`config.mk`:
```
export PLATFORM = ihp-sg13g2
export DESIGN_NAME = prm_edge_sweep
export DESIGN_NICKNAME = d
export VERILOG_FILES = /design/src/rtl/prm_pkg.sv /design/src/rtl/prm_edge_sweep.sv
export SDC_FILE = /design/constraint.sdc
export NUM_CORES = 1
export LEC_CHECK = 0
export BUFFER_PORTS_ARGS = -buffer_cell sg13g2_buf_2
export CAP_MARGIN = 10
export CELL_PAD_IN_SITES_DETAIL_PLACEMENT = 1
export CELL_PAD_IN_SITES_GLOBAL_PLACEMENT = 1
export CORE_ASPECT_RATIO = 0.75
export CORE_MARGIN = 30
export CORE_UTILIZATION = 30
export CTS_BUF_LIST = sg13g2_buf_4 sg13g2_buf_8
export CTS_CLUSTER_SIZE = 4
export DETAILED_ROUTE_END_ITERATION = 8
export PLACE_DENSITY = 0.57
export SLEW_MARGIN = 10
export SYNTH_ARGS = -nofsm -noshare
export SYNTH_HDL_FRONTEND = slang
export SYNTH_SLANG_ARGS = --single-unit
```
`constraint.sdc`:
```
create_clock -name CLK -period 3.3 [get_ports CLK]
set_input_delay 0.66 -clock CLK [delete_from_list [all_inputs] [get_ports CLK]]
set_output_delay 0.66 -clock CLK [all_outputs]
set_load 0.01 [all_outputs]
```
`src/rtl/prm_pkg.sv`:
```
// Shared definitions for the PRM edge-sweep block: default widths and the
// sweep controller state encoding.
package prm_pkg;

    // Obstacle-code width; one bit per checker input A..O.
    localparam int CODE_W = 15;

    // Width of the hit and accepted-code counters.
    localparam int CNT_W = 16;

    // Sweep controller states.
    typedef enum logic [1:0] {
        IDLE   = 2'd0,
        RUN    = 2'd1,
        DRAIN  = 2'd2,
        REPORT = 2'd3
    } sweep_state_t;

endpackage

```
`src/rtl/prm_edge_sweep.sv`:
```
// Edge sweep controller: streams the obstacle codes of one roadmap edge to an
// external combinational edge checker, one code per cycle. It collects the
// blocked flag, the hit count and the accepted-code count, and then presents
// them as a single result. The checker lives outside this module, so any
// generated checker variant can be attached.
module prm_edge_sweep
    import prm_pkg::*;
#(
    parameter int CODE_W     = prm_pkg::CODE_W,
    parameter int CNT_W      = prm_pkg::CNT_W,
    parameter int EARLY_EXIT = 1
) (
    input  logic              CLK,
    input  logic              RST,
    input  logic              in_valid,
    output logic              in_ready,
    input  logic [CODE_W-1:0] in_code,
    input  logic              in_last,
    output logic [CODE_W-1:0] chk_code,
    input  logic              chk_mask,
    output logic              res_valid,
    input  logic              res_ready,
    output logic              res_blocked,
    output logic [CNT_W-1:0]  res_hits,
    output logic [CNT_W-1:0]  res_count,
    output logic              busy
);

    localparam logic [CNT_W-1:0] CNT_ONE = {{(CNT_W-1){1'b0}}, 1'b1};
    localparam logic [CNT_W-1:0] CNT_MAX = {CNT_W{1'b1}};

    sweep_state_t     state;
    sweep_state_t     state_nx;
    logic             probe;
    logic             last_pend;
    logic             blocked;
    logic [CNT_W-1:0] hits;
    logic [CNT_W-1:0] count;

    logic accept;
    logic hit;
    logic probe_nx;
    logic res_take;

    // The in_last code was accepted while probing, so its mask is still
    // outstanding. Input is paused for that one cycle so that the head of the
    // next list cannot be counted into this result.
    assign in_ready = !RST && (state != REPORT) && !last_pend;

    assign accept   = in_valid && in_ready;
    assign hit      = probe && chk_mask;
    assign probe_nx = accept && ((state == IDLE) || (state == RUN));
    assign res_take = (state == REPORT) && res_ready;

    assign res_valid   = (state == REPORT);
    assign res_blocked = blocked;
    assign res_hits    = hits;
    assign res_count   = count;
    assign busy        = (state != IDLE);

    // Next-state selection for the sweep controller.
    always_comb begin
        state_nx = state;
        case (state)
            IDLE: begin
                if (accept) begin
                    state_nx = RUN;
                end
            end
            RUN: begin
                if (last_pend) begin
                    state_nx = REPORT;
                end else if (accept && in_last) begin
                    state_nx = RUN;
                end else if (hit && (EARLY_EXIT != 0)) begin
                    state_nx = DRAIN;
                end
            end
            DRAIN: begin
                if (accept && in_last) begin
                    state_nx = REPORT;
                end
            end
            REPORT: begin
                if (res_ready) begin
                    state_nx = IDLE;
                end
            end
            default: state_nx = IDLE;
        endcase
    end

    // State register, probe pipeline and the registered checker code.
    always_ff @(posedge CLK or posedge RST) begin
        if (RST) begin
            state     <= IDLE;
            probe     <= 1'b0;
            last_pend <= 1'b0;
            chk_code  <= '0;
        end else begin
            state <= state_nx;
            probe <= probe_nx;
            if (probe_nx) begin
                chk_code <= in_code;
            end
            if (probe_nx && in_last) begin
                last_pend <= 1'b1;
            end else if (state_nx == REPORT) begin
                last_pend <= 1'b0;
            end
        end
    end

    // Result accumulation: sticky blocked flag plus saturating counters,
    // cleared when the consumer takes the result.
    always_ff @(posedge CLK or posedge RST) begin
        if (RST) begin
            blocked <= 1'b0;
            hits    <= '0;
            count   <= '0;
        end else if (res_take) begin
            blocked <= 1'b0;
            hits    <= '0;
            count   <= '0;
        end else begin
            if (hit) begin
                blocked <= 1'b1;
                if (hits != CNT_MAX) begin
                    hits <= hits + CNT_ONE;
                end
            end
            if (accept && (count != CNT_MAX)) begin
                count <= count + CNT_ONE;
            end
        end
    end

endmodule

```
`ihp-sg13g2_excerpts/config.mk`:
```
# From ihp-sg13g2/config.mk (excerpt)
# A value set with ?= is a default, which the design's own settings replace.
export DONT_USE_CELLS += \
sg13g2_lgcp_1 \
sg13g2_sighold \
sg13g2_slgcp_1 \
sg13g2_dfrbp_2
export IO_PLACER_V ?= Metal2
export IO_PLACER_H ?= Metal3
export CORE_MARGIN ?= 17.5
export PLACE_DENSITY ?= 0.65
export MIN_ROUTING_LAYER    ?= Metal2
export MAX_ROUTING_LAYER    ?= Metal5
```
`ihp-sg13g2_excerpts/tech.lef`:
```
# From ihp-sg13g2/lef/sg13g2_tech.lef (excerpt)
LAYER Metal1
  TYPE ROUTING ;
  DIRECTION HORIZONTAL ;
  PITCH 0.42 ;
  WIDTH 0.16 ;
END Metal1
LAYER Metal2
  TYPE ROUTING ;
  DIRECTION VERTICAL ;
  PITCH 0.48 ;
  WIDTH 0.20 ;
END Metal2
LAYER Metal3
  TYPE ROUTING ;
  DIRECTION HORIZONTAL ;
  PITCH 0.42 ;
  WIDTH 0.20 ;
END Metal3
LAYER Metal4
  TYPE ROUTING ;
  DIRECTION VERTICAL ;
  PITCH 0.48 ;
  WIDTH 0.20 ;
END Metal4
LAYER Metal5
  TYPE ROUTING ;
  DIRECTION HORIZONTAL ;
  PITCH 0.42 ;
  WIDTH 0.20 ;
END Metal5
# From ihp-sg13g2/lef/sg13g2_stdcell.lef (excerpt)
SITE CoreSite
  CLASS CORE ;
  SIZE 0.48 BY 3.78 ;
END CoreSite
```
`ihp-sg13g2_excerpts/setRC.tcl`:
```
# From ihp-sg13g2/setRC.tcl (excerpt)
# Resistance in kohm and capacitance in pF, per um of wire. Final timing uses extracted values instead.
set_layer_rc -layer Metal2 -resistance 2.53519E-03 -capacitance 1.69121E-04
set_layer_rc -layer Metal3 -resistance 1.54329E-03 -capacitance 1.82832E-04
set_layer_rc -layer Metal4 -resistance 6.31424E-04 -capacitance 1.66454E-04
set_layer_rc -layer Metal5 -resistance 6.84051E-04 -capacitance 8.57431E-05
set_wire_rc -signal -resistance 2.07259E-03 -capacitance 1.73072E-04
set_wire_rc -clock -resistance 2.48603E-03 -capacitance 1.44812E-04
```
`ihp-sg13g2_excerpts/cells.lib`:
```
/* Parts of the Liberty data used for synthesis and timing (excerpt, values as in the source). It
   holds, for a selection of cell families, the type with the most instances after synthesis (run
   1). It also covers part of the worst setup path after layout (run 1). Some of that path's arcs
   have their delay table, in full. The other tables are samples, cut to their first index points.
   Other cells, attributes and tables are omitted. */
/* ihp-sg13g2/lib/sg13g2_stdcell_typ_1p20V_25C.lib */
library (sg13g2_stdcell_typ_1p20V_25C) {
  delay_model : table_lookup;
  capacitive_load_unit (1,pf);
  leakage_power_unit : "1pW";
  time_unit : "1ns";
  voltage_unit : "1V";
  nom_temperature : 25;
  nom_voltage : 1.2;
  operating_conditions (sg13g2_stdcell_typ_1p20V_25C) {
    process : 1;
    temperature : 25;
    voltage : 1.2;
  }
  lu_table_template (TIMING_DELAY_7x7ds1) {
    variable_1 : input_net_transition;
    variable_2 : total_output_net_capacitance;
  }
  power_lut_template (passive_POWER_7x1ds1) {
    variable_1 : input_transition_time;
  }
  cell (sg13g2_a21oi_1) {
    area : 9.072;
    cell_leakage_power : 114.477;
    pin (Y) {
      direction : "output";
      function : "!((A1*A2)+B1)";
    }
    pin (A1) {
      direction : "input";
      capacitance : 0.00301392;
      rise_capacitance : 0.00298592;
      fall_capacitance : 0.00304192;
    }
    pin (A2) {
      direction : "input";
      capacitance : 0.00304949;
      rise_capacitance : 0.00309582;
      fall_capacitance : 0.00300316;
    }
    pin (B1) {
      direction : "input";
      capacitance : 0.00287829;
      rise_capacitance : 0.0029488;
      fall_capacitance : 0.00280779;
    }
  }
  cell (sg13g2_and2_1) {
    area : 9.072;
    pin (X) {
      direction : "output";
      function : "(A*B)";
      timing () {
        related_pin : "B";
        timing_sense : positive_unate;
        timing_type : combinational;
        cell_rise (TIMING_DELAY_7x7ds1) {
          index_1 ("0.0186, 0.0966, 0.174, 0.3294, 0.6408, 1.263, 2.5074");
          index_2 ("0.001, 0.0234, 0.039, 0.0648, 0.108, 0.18, 0.3");
          values ( \
            "0.0708644, 0.139707, 0.183297, 0.254913, 0.374553, 0.573992, 0.906072", \
            "0.101782, 0.171414, 0.21506, 0.286705, 0.406499, 0.60576, 0.938076", \
            "0.12286, 0.19369, 0.237393, 0.309169, 0.428788, 0.628273, 0.960245", \
            "0.153264, 0.226618, 0.270243, 0.341977, 0.461873, 0.661303, 0.993491", \
            "0.194895, 0.275986, 0.319144, 0.390797, 0.510158, 0.709518, 1.04161", \
            "0.249501, 0.343695, 0.388548, 0.460117, 0.57928, 0.778562, 1.11102", \
            "0.321032, 0.436225, 0.485923, 0.559083, 0.679413, 0.879465, 1.2122" \
          );
        }
      }
    }
    pin (A) {
      direction : "input";
      capacitance : 0.00254256;
      rise_capacitance : 0.00254437;
      fall_capacitance : 0.00254074;
    }
    pin (B) {
      direction : "input";
      capacitance : 0.00253612;
      rise_capacitance : 0.0025895;
      fall_capacitance : 0.00248274;
    }
  }
  cell (sg13g2_buf_2) {
    area : 9.072;
    pin (X) {
      direction : "output";
      function : "A";
      timing () {
        related_pin : "A";
        timing_sense : positive_unate;
        timing_type : combinational;
        cell_rise (TIMING_DELAY_7x7ds1) {
          index_1 ("0.0186, 0.0966, 0.174, 0.3294, 0.6408, 1.263, 2.5074");
          index_2 ("0.001, 0.0468, 0.078, 0.1296, 0.216, 0.36, 0.6");
          values ( \
            "0.0560683, 0.126202, 0.169967, 0.241918, 0.362315, 0.562233, 0.895548", \
            "0.0935084, 0.164723, 0.20844, 0.280341, 0.400506, 0.601202, 0.934418", \
            "0.117733, 0.190429, 0.234213, 0.306203, 0.42641, 0.626761, 0.960431", \
            "0.152792, 0.229717, 0.272788, 0.344359, 0.46425, 0.664215, 0.997503", \
            "0.200937, 0.287749, 0.330368, 0.401223, 0.520785, 0.719891, 1.05289", \
            "0.26609, 0.368462, 0.411913, 0.48229, 0.601108, 0.800279, 1.13212", \
            "0.354724, 0.48041, 0.528316, 0.600564, 0.719995, 0.917843, 1.24889" \
          );
        }
      }
    }
    pin (A) {
      direction : "input";
      capacitance : 0.00261926;
      rise_capacitance : 0.002663;
      fall_capacitance : 0.00257552;
    }
  }
  cell (sg13g2_dfrbpq_1) {
    area : 48.9888;
    cell_leakage_power : 510.516;
    pin (Q) {
      direction : "output";
      function : "IQ";
    }
    pin (CLK) {
      direction : "input";
      capacitance : 0.00276968;
      rise_capacitance : 0.00296935;
      fall_capacitance : 0.00253673;
      internal_power () {
        rise_power (passive_POWER_7x1ds1) {
          index_1 ("0.0186, 0.0966, 0.174");
          values ( \
            "0.0110468, 0.0106605, 0.0106869" \
          );
        }
      }
    }
    pin (D) {
      direction : "input";
      capacitance : 0.00141962;
      rise_capacitance : 0.00140953;
      fall_capacitance : 0.00142972;
    }
    pin (RESET_B) {
      direction : "input";
      capacitance : 0.00508666;
      rise_capacitance : 0.00509659;
      fall_capacitance : 0.00507838;
    }
    ff (IQ,IQN) {
      clear : "RESET_B'";
      clocked_on : "CLK";
      next_state : "D";
    }
  }
  cell (sg13g2_inv_1) {
    area : 5.4432;
    cell_leakage_power : 63.0032;
    pin (Y) {
      direction : "output";
      function : "!(A)";
    }
    pin (A) {
      direction : "input";
      capacitance : 0.00286745;
      rise_capacitance : 0.0029192;
      fall_capacitance : 0.00281571;
    }
  }
  cell (sg13g2_mux2_1) {
    area : 18.144;
    cell_leakage_power : 246.339;
    pin (X) {
      direction : "output";
      function : "(!S*A0)+(S*A1)";
    }
    pin (A0) {
      direction : "input";
      capacitance : 0.00278055;
      rise_capacitance : 0.00282301;
      fall_capacitance : 0.00273808;
    }
    pin (A1) {
      direction : "input";
      capacitance : 0.00288461;
      rise_capacitance : 0.0029269;
      fall_capacitance : 0.00284232;
    }
    pin (S) {
      direction : "input";
      capacitance : 0.00505031;
      rise_capacitance : 0.00509659;
      fall_capacitance : 0.00500403;
    }
  }
  cell (sg13g2_nand4_1) {
    area : 10.8864;
    cell_leakage_power : 91.5718;
    pin (Y) {
      direction : "output";
      function : "!(A*B*C*D)";
    }
    pin (A) {
      direction : "input";
      capacitance : 0.00287103;
      rise_capacitance : 0.00290247;
      fall_capacitance : 0.00283958;
    }
    pin (B) {
      direction : "input";
      capacitance : 0.00301034;
      rise_capacitance : 0.00310698;
      fall_capacitance : 0.00291369;
    }
    pin (C) {
      direction : "input";
      capacitance : 0.00302907;
      rise_capacitance : 0.00313842;
      fall_capacitance : 0.00291972;
    }
    pin (D) {
      direction : "input";
      capacitance : 0.00299934;
      rise_capacitance : 0.00312127;
      fall_capacitance : 0.00287742;
    }
  }
  cell (sg13g2_nor2_1) {
    area : 7.2576;
    pin (Y) {
      direction : "output";
      function : "!(A+B)";
      timing () {
        related_pin : "B";
        timing_sense : negative_unate;
        timing_type : combinational;
        cell_rise (TIMING_DELAY_7x7ds1) {
          index_1 ("0.0186, 0.0966, 0.174, 0.3294, 0.6408, 1.263, 2.5074");
          index_2 ("0.001, 0.0234, 0.039, 0.0648, 0.108, 0.18, 0.3");
          values ( \
            "0.0354437, 0.167884, 0.257977, 0.406183, 0.654438, 1.06774, 1.75696", \
            "0.0583183, 0.203188, 0.293381, 0.442158, 0.690831, 1.10461, 1.79402", \
            "0.0706742, 0.236449, 0.327929, 0.476635, 0.725244, 1.14, 1.82824", \
            "0.0875366, 0.294866, 0.395804, 0.54924, 0.798443, 1.21217, 1.90141", \
            "0.110238, 0.382659, 0.507416, 0.682432, 0.944948, 1.36212, 2.05097", \
            "0.139966, 0.503209, 0.664244, 0.885028, 1.19355, 1.64636, 2.34522", \
            "0.178398, 0.659607, 0.878351, 1.16965, 1.5666, 2.11326, 2.89652" \
          );
        }
      }
    }
    pin (A) {
      direction : "input";
      capacitance : 0.00304068;
      rise_capacitance : 0.00301218;
      fall_capacitance : 0.00306918;
    }
    pin (B) {
      direction : "input";
      capacitance : 0.00291906;
      rise_capacitance : 0.00299277;
      fall_capacitance : 0.00284534;
    }
  }
}
```
### Use of the excerpt's cells after synthesis (run 1)

Instances and area:

| library cell | number | area of all instances (um^2) |
|---|---|---|
| dfrbpq_1 | 52 | 2547.4 |
| mux2_1 | 26 | 471.7 |
| a21oi_1 | 23 | 208.7 |
| inv_1 | 21 | 114.3 |
| nand4_1 | 16 | 174.2 |
| nor2_1 | 15 | 108.9 |
| and2_1 | 11 | 99.8 |
| buf_2 | 10 | 90.7 |
| types not in the excerpt (20) | 105 | 1081.3 |
| all cells | 279 | 4897.0 |

### Worst setup path after layout (run 1), arc by arc

With extracted wires. A load is pins plus wire; the timer also models wire resistance, so a delay can differ from the table's value at that load.

| start of the path | value |
|---|---|
| path type | input -> output |
| arrival at the input port | 0.6600 ns |

Arcs:

| library cell | timing arc | edge in and out | input wire delay (ns) | input transition (ns) | load capacitance (pF) | arc delay (ns) | output arrival (ns) |
|---|---|---|---|---|---|---|---|
| buf_2 | A->X | fall->fall | 0.0001 | 0.0002 | 0.0078 | 0.0615 | 0.7216 |
| nor2_1 | B->Y | fall->rise | 0.0000 | 0.0243 | 0.0191 | 0.1446 | 0.8663 |
| and2_1 | B->X | rise->rise | 0.0001 | 0.1720 | 0.0034 | 0.1300 | 0.9965 |
| buf_2 | A->X | rise->rise | 0.0000 | 0.0313 | 0.0183 | 0.0885 | 1.0850 |

| end of the path | value |
|---|---|
| arrival time | 1.0854 ns |
| data required time | 2.6400 ns |
| setup slack | 1.5546 ns |

==> summary.txt, run 1 <==
Timing
  • Max-fanout violation count: 0
  • Min Tclk post-route: between 1.5 and 2 ns
  • Final critical-path share of the clock period: about 53%
  • Max Slew Vio Count: 0
  • Final hold vios: 0
  • Worst Skew: approximately 0.0026 ns
  • Final setup viols: 0
  • Worst Tran Pin Value: between 0.4 and 0.5 ns
  • Rel. slew slack: a little over four fifths
  • WHS: roughly 0.28 ns
  • Fmax: 0.573 GHz
  • Setup_tns: 0 ns
  • RSZ-0062 raised after global routing: no

Layout
  • Ant diodes: 0
  • Fillers: approximately 1200
  • Nets: approximately 390
  • Multi-input gate area: between 2000 and 2500 sq um
  • Area Growth Syn to Fin: 18.2%
  • Final core occ: 35.9%
  • Register area: around 2500 sq um
  • Fin cells: between 300 and 400
  • Share of cells above drive strength 1: between 20% and 30%

Synthesis
  • Post-synthesis mux area share: between 9 and 10%
  • Synthesized cell area: 4900 sq um
  • Sequential share of the synthesized area: 52.0%
  • Simple-gate share of the synthesized area: a little under a quarter
  • Top cells by area, synth: dfrbpq_1, mux2_1, a21oi_1
  • Synth Register Bits: 52
  • Largest family of logic cells by synthesized area: simple AND/OR/NAND/NOR gates
  • Synthesized area per cell: between 15 and 20 sq um
  • Xor and xnor area share after synthesis: less than 1%
  • Area leader, netlist: dfrbpq_1
  • Mapped Nets: 300
  • Synth cell types: 28
  • Post-synth top area share: 52.0%
  • Synth warnings: 1
  • Complex-gate fraction of the synthesized area: slightly below 10%
  • Syn Inst Count: ~280

Placed design
  • Inst Count DP: around 360
  • Hpwl dp: 9570 um
  • PortBufs: 71
  • Gpl congestion: ~0.48

Clock network
  • Post-cts resize count: 0
  • CTS Buf Count: 9
  • Worst-path clk slew: about 0.03 ns
  • Clk root buf: buf_8
  • # Post-CTS Setup Buffers: 0
  • CTS Sinks: 52
  • Cts hold-fix bufs: 0
  • CTS tree: built
  • Worst-skew pair later-pin latency: ~0.18 ns
  • CTS H-tree lvls: 3
  • CTS max path bufs: 2

Floorplan
  • DIE WIDTH: ~210 um
  • Height of the die: roughly 170 um
  • Initial Util: between 30% and 40%
  • Die Area: roughly 35000 sq um
  • Ports: between 70 and 80
  • Row Count: 29
  • Tapcell count: 0
  • Core footprint: 16100 sq um

Detailed routing
  • Drc violations: 0
  • Metal3 WL: slightly above 5000 um
  • DR vias/cell: approximately 6.4
  • Iter 0 DRT Violations: approximately 120
  • Post-route ant nets: 0
  • Via count: 2359
  • Wire length on Metal4: roughly 40 um
  • Metal2 WL: 6810 um
  • TritonRoute pass-1 iters: 4
  • Drt total wl: around 12000 um
  • Routed WL per cell: roughly 33 um

Global routing
  • GRT Overall Usage: under 10%
  • Initial antenna violation count: 0
  • Vias in the first global route: around 2600
  • Largest net degree at the start of global routing: 9
  • First-pass GRT wire length: 18300 um
  • Total gr overflow: 0

Setup path
  • Worst Reg2Reg Path Length in Cells: 5
  • CP required: around 2.6 ns
  • Worst Setup Start Kind: input port
  • CP endpoint kind: output pin
  • Peak fanout along the critical path: 5
  • R2r setup slk: roughly 1.8 ns
  • Crit Reg-Reg Startpoint: res_count[1]$_DFFE_PP0P_
  • CP Class: in -> out
  • Reg2reg end: res_count[1]$_DFFE_PP0P_
  • WP data arrival: about 1.1 ns

Hold path
  • WHS Endpoint: res_blocked$_DFFE_PP0P_
  • Hold WC Path Type: reg -> reg
  • Hold path cells: 2
  • Hold path startpoint: res_blocked$_DFFE_PP0P_

Power
  • P_leak: about 640 nW
  • PD cells: 348 nW/um^2
  • Peak supply drop: between 3000 and 4000 uV

Status
  • Status: finished clean

Run
  • Max-cap violations: 0
layer usage:
metal   part of all wire (%)  GRT usage (%)
Metal3                    43           7.18
Metal2                    57           11.6
Metal5                     0              0
Metal4                  0.32              0
synthesized netlist by cell type:
library cell / count
a21o_1: 5
a21oi_1: 23
a221oi_1: 4
a22oi_1: 3
and2_1: 11
and3_1: 3
and4_1: 3
buf_1: 5
buf_2: 10
buf_4: 1
dfrbpq_1: 52
inv_1: 21
mux2_1: 26
nand2_1: 11
nand2_2: 1
nand2b_1: 2
nand3_1: 16
nand3b_1: 1
nand4_1: 16
nor2_1: 15
nor3_1: 13
nor4_1: 10
nor4_2: 1
o21ai_1: 13
or2_1: 3
or3_1: 6
or4_1: 3
xor2_1: 1
worst max-delay path by stage:
stage                        start                        to  slack [ns]
after floorplan                RST   chk_code[0]$_DFFE_PP0P_        1.52
after global placement         RST  res_count[5]$_DFFE_PP0P_        1.48
after detailed placement       RST  res_count[5]$_DFFE_PP0P_        1.45
after CTS                      RST                  in_ready        1.55
after global routing      chk_mask  res_hits[14]$_DFFE_PP0P_        1.50
final                          RST                  in_ready        1.55
critical path, stage by stage:
cell,delay (ns)
buf_2,0.06
nor2_1,0.14
and2_1,0.13
buf_2,0.09
final cells by class:
class,count,area share (%)
clock buffer,9,3.67
timing repair buffer,92,13.8
inverter,21,1.98
sequential,52,44.0
clock inverter,4,0.376
multi-input combinational,190,36.2
power by group:
part / internal [mW] / switching [mW]
logic: 0.213 / 0.238
registers: 1.10 / 0.0942
clock network: 0.205 / 0.164
total: 1.52 / 0.497
metrics by stage:
stage | power [mW] | setup slack (ns) | instance area, sq um
final | 2.01 | 1.55 | 5790
after global routing | 2.12 | 1.50 | 5790
after CTS | 2.05 | 1.55 | 5790
after detailed placement | 1.68 | 1.45 | 5550
after global placement | 1.67 | 1.48 | 5550
after floorplan | 1.43 | 1.52 | 4900
cells by family after synthesis:
family / after synthesis
flip-flops: 52
buffers and inverters: 37
XOR/XNOR: 1
multiplexers: 26
AND/OR/NAND/NOR: 115
AO/OA/AOI/OAI: 48
flip-flops by register name, summed over array words and instances (netlist names):
name	count
chk_code	15
probe	1
res_hits	16
res_count	16
state	2
res_blocked	1
last_pend	1
layout by cell type (no fill, tap or decap), drive strengths merged:
cell type / n
nand2: 12
nand3: 16
a21oi: 23
nor3: 13
or2: 3
mux2: 26
nand4: 16
or4: 3
inv: 25
and4: 3
nor4: 11
dfrbpq: 52
o21ai: 13
a21o: 5
buf: 101
nand3b: 1
or3: 6
nor2: 15
a22oi: 3
a221oi: 4
and3: 3
xor2: 1
nand2b: 2
and2: 11
Note: power is estimated with default switching activity, not from simulation.
==> run 2: changes to the inputs <==
PLACE_DENSITY = 0.59   (was 0.57)
clock period = 1.4 ns   (was 3.3 ns; I/O delays follow)
==> run 2 against run 1 <==
Net effect:
- sequential cell count is the same
- global-route usage is 0.097 points higher
- first-iteration DRC count fell by 41%
- via count is 2.0% higher
- clock-buffer cell count unchanged
- sequential share of layout area shrank 1.8 points
- setup slack worse by 1.5 ns
- critical path depth is 2 higher
==> summary.txt, run 2 (synthesis results as in run 1) <==
Power
  • P_leak: 629 nW (-1.4%)
  • Sequential power share: 58.2% (-1.1 points)
  • PD cells: 792 nW/um^2 (+130%)
  • Gate power share: 23.8% (+1.4 points)
  • Clock share of power: 18.0% (-0.3 points)
  • Switching share of total power: 24.5% (-0.14 points)
  • Peak supply drop: 10400 uV (+210%)
  • Net Switching: 1.17 mW (+140%)
  • Internal: 3.61 mW (+140%)

Setup path
  • Crit Reg-Reg Startpoint: res_count[0]$_DFFE_PP0P_
  • R2r setup slk: 0.1 ns (-1.73 ns)
  • WP data arrival: 1.37 ns (+0.28 ns)
  • Peak fanout along the critical path: 7 (+2)
  • CP max stage cell: dfrbpq_1
  • CP Class: reg -> reg
  • Worst Reg2Reg Path Length in Cells: 6 (+1)
  • CP required: 1.46 ns (-1.18 ns)
  • Slowest cell delay on critical path: 0.23 ns (+0.09 ns)
  • Critical path cell sequence: nand4_1, buf_1, buf_2, nor4_1, a21oi_1, or3_1
  • Reg2reg end: res_count[12]$_DFFE_PP0P_
  • Worst Setup Start Kind: flip-flop
  • CP endpoint kind: flip-flop

Clock network
  • CTS Sinks: 52 (unchanged)
  • CTS tree: built
  • CTS Buf Count: 9 (unchanged)
  • Clk root buf: buf_8
  • CTS H-tree lvls: 3 (unchanged)
  • Worst-skew pair later-pin latency: 0.18 ns (about the same)
  • CTS max path bufs: 2 (unchanged)
  • # Post-CTS Setup Buffers: 0 (unchanged)
  • Worst-path clk slew: 0.03 ns (about the same)

Detailed routing
  • Via count: 2406 (+2.0%)
  • DR vias/cell: 6.11 (-4.7%)
  • Drt total wl: 12200 um (+1.3%)
  • Drc violations: 0 (unchanged)
  • Routed WL per cell: 30.9 um (-5.3%)
  • Post-route ant nets: 0 (unchanged)
  • TritonRoute pass-1 iters: 6 (+2)
  • Iter 0 DRT Violations: 72 (-41%)

Floorplan
  • Initial Util: 30.4% (unchanged)
  • DIE WIDTH: 208 um (unchanged)
  • Die Area: 35400 sq um (unchanged)
  • Core footprint: 16100 sq um (unchanged)
  • Tapcell count: 0 (unchanged)
  • Height of the die: 171 um (unchanged)
  • Ports: 72 (unchanged)
  • Row Count: 29 (unchanged)

Layout
  • Fillers: 1136 (-1.5%)
  • Multi-input gate area: 2100 sq um (+0.52%)
  • Ant diodes: 0 (unchanged)
  • Commonest non-fill, non-tap cell in the layout: buf_2
  • Nets: 413 (+6.7%)
  • Area Growth Syn to Fin: 23.3%
  • Most frequent cells in the layout: buf_2, dfrbpq_1, buf_1
  • Non-Filler Cell Area, Final: 6040 sq um (+4.4%)
  • Share of cells above drive strength 1: 24.1% (+1.8 points)
  • Register area: 2550 sq um (unchanged)

Status
  • Status: finished clean

Timing
  • Worst Skew: 0.00622 ns (+0.00364 ns)
  • Fmax: 0.767 GHz
  • Worst Tran Pin Value: 0.329 ns (-0.0797 ns)
  • Setup_tns: 0 ns (unchanged)
  • Min Tclk post-route: approximately 1.3 ns
  • RSZ-0062 raised after global routing: no
  • Final setup viols: 0 (unchanged)
  • Rel. slew slack: 86.9% (+3.2 points)
  • Max-fanout violation count: 0 (unchanged)
  • Max Slew Vio Count: 0 (unchanged)
  • Final hold vios: 0 (unchanged)
  • Final critical-path share of the clock period: about 93%

Global routing
  • Initial antenna violation count: 0 (unchanged)
  • Largest net degree at the start of global routing: 9 (unchanged)
  • GRT Overall Usage: 4.67% (+0.097 points)
  • First-pass GRT wire length: 18800 um (+2.7%)
  • Total gr overflow: 0 (unchanged)
  • Vias in the first global route: 2712 (+5.2%)

Placed design
  • Area post-placement: 5790 sq um (+4.3%)
  • Hpwl dp: 9860 um (+3.0%)
  • PortBufs: 71 (unchanged)
  • Gpl congestion: 0.516 (+7.2%)

Hold path
  • Hold WC Path Type: reg -> reg
  • Hold path startpoint: res_blocked$_DFFE_PP0P_
  • Hold path cells: 2 (unchanged)
  • WHS Endpoint: res_blocked$_DFFE_PP0P_

Run
  • Max-cap violations: 0 (unchanged)
[run 2: cell types whose count changed in the layout (fill, tap and decap cells not counted)]
| cell | delta |
|---|---|
| nor4_1 | -1 |
| nor4_2 | +1 |
| buf_2 | +8 |
| buf_1 | +14 |
| buf_4 | +3 |
| buf_8 | +1 |
[run 2: power groups by stage]
stage | clock network [mW] | logic, mW | registers [mW]
2_1_floorplan | 0 | 0.528 | 2.85
3_3_place_gp | 0 | 1.17 | 2.80
3_5_place_dp | 0 | 1.18 | 2.81
4_1_cts | 0.891 | 1.18 | 2.79
5_1_grt | 0.942 | 1.29 | 2.82
6_report | 0.861 | 1.14 | 2.78
[run 2: worst max-delay path: cells and delay by family, from the launching register on]
| kind | cells | cell delay [ns] |
|---|---|---|
| AND/OR/NAND/NOR | 3 | 0.55 |
| buffers and inverters | 2 | 0.30 |
| AO/OA/AOI/OAI | 1 | 0.12 |
| flip-flops | 1 | 0.23 |
[run 2: how the worst max path moves through the flow]
stage | slack, ns | to | cells after the start | start
after detailed placement | 0.1 | res_hits[14]$_DFFE_PP0P_ | 6 | chk_mask
final | 0.1 | res_count[12]$_DFFE_PP0P_ | 6 | res_count[0]$_DFFE_PP0P_
after floorplan | 0.002 | chk_code[0]$_DFFE_PP0P_ | 1 | RST
after global routing | 0.003 | res_count[15]$_DFFE_PP0P_ | 5 | res_count[4]$_DFFE_PP0P_
after global placement | 0.07 | res_count[12]$_DFFE_PP0P_ | 6 | res_count[0]$_DFFE_PP0P_
after CTS | 0.10 | res_count[12]$_DFFE_PP0P_ | 6 | res_count[0]$_DFFE_PP0P_
[run 2: metrics by stage]
stage | utilization (%) | power (mW) | hold WS [ns] | worst slack [ns] | cells
detailed placement | 36.0 | 3.98 | 0.277 | 0.0981 | 381
CTS | 37.4 | 4.86 | 0.282 | 0.104 | 394
floorplan | - | 3.38 | 0.287 | 0.00197 | 279
finish | 37.5 | 4.78 | 0.282 | 0.0962 | 394
global placement | 36.0 | 3.97 | 0.273 | 0.0670 | 381
global route | 37.5 | 5.05 | 0.284 | 0.00315 | 394
[run 2: per-layer routing]
| layer | up-vias | wire length (um) | share of wire, % | GRT usage, % |
|---|---|---|---|---|
| Metal3 | 16 | 6540 | 54 | 8.90 |
| Metal4 | 0 | 39 | 0.32 | 0 |
| Metal1 | 1277 | - | - | - |
| Metal5 | - | 0 | 0 | 0 |
| Metal2 | 1113 | 5600 | 46 | 9.82 |
[run 2: area by class of cell]
cell class | instances | share of cell area [%]
clock inverter | 4 | 0.361
clock buffer | 9 | 3.52
sequential | 52 | 42.2
inverter | 21 | 1.89
timing repair buffer | 118 | 17.2
multi-input combinational | 190 | 34.9
[run 2: repair_timing]
| action | 4_1_cts | 5_1_grt |
|---|---|---|
| resized for setup | 0 | 1 |
| setup endpoints to repair | 0 | 1 |
| hold buffers | 0 | 0 |
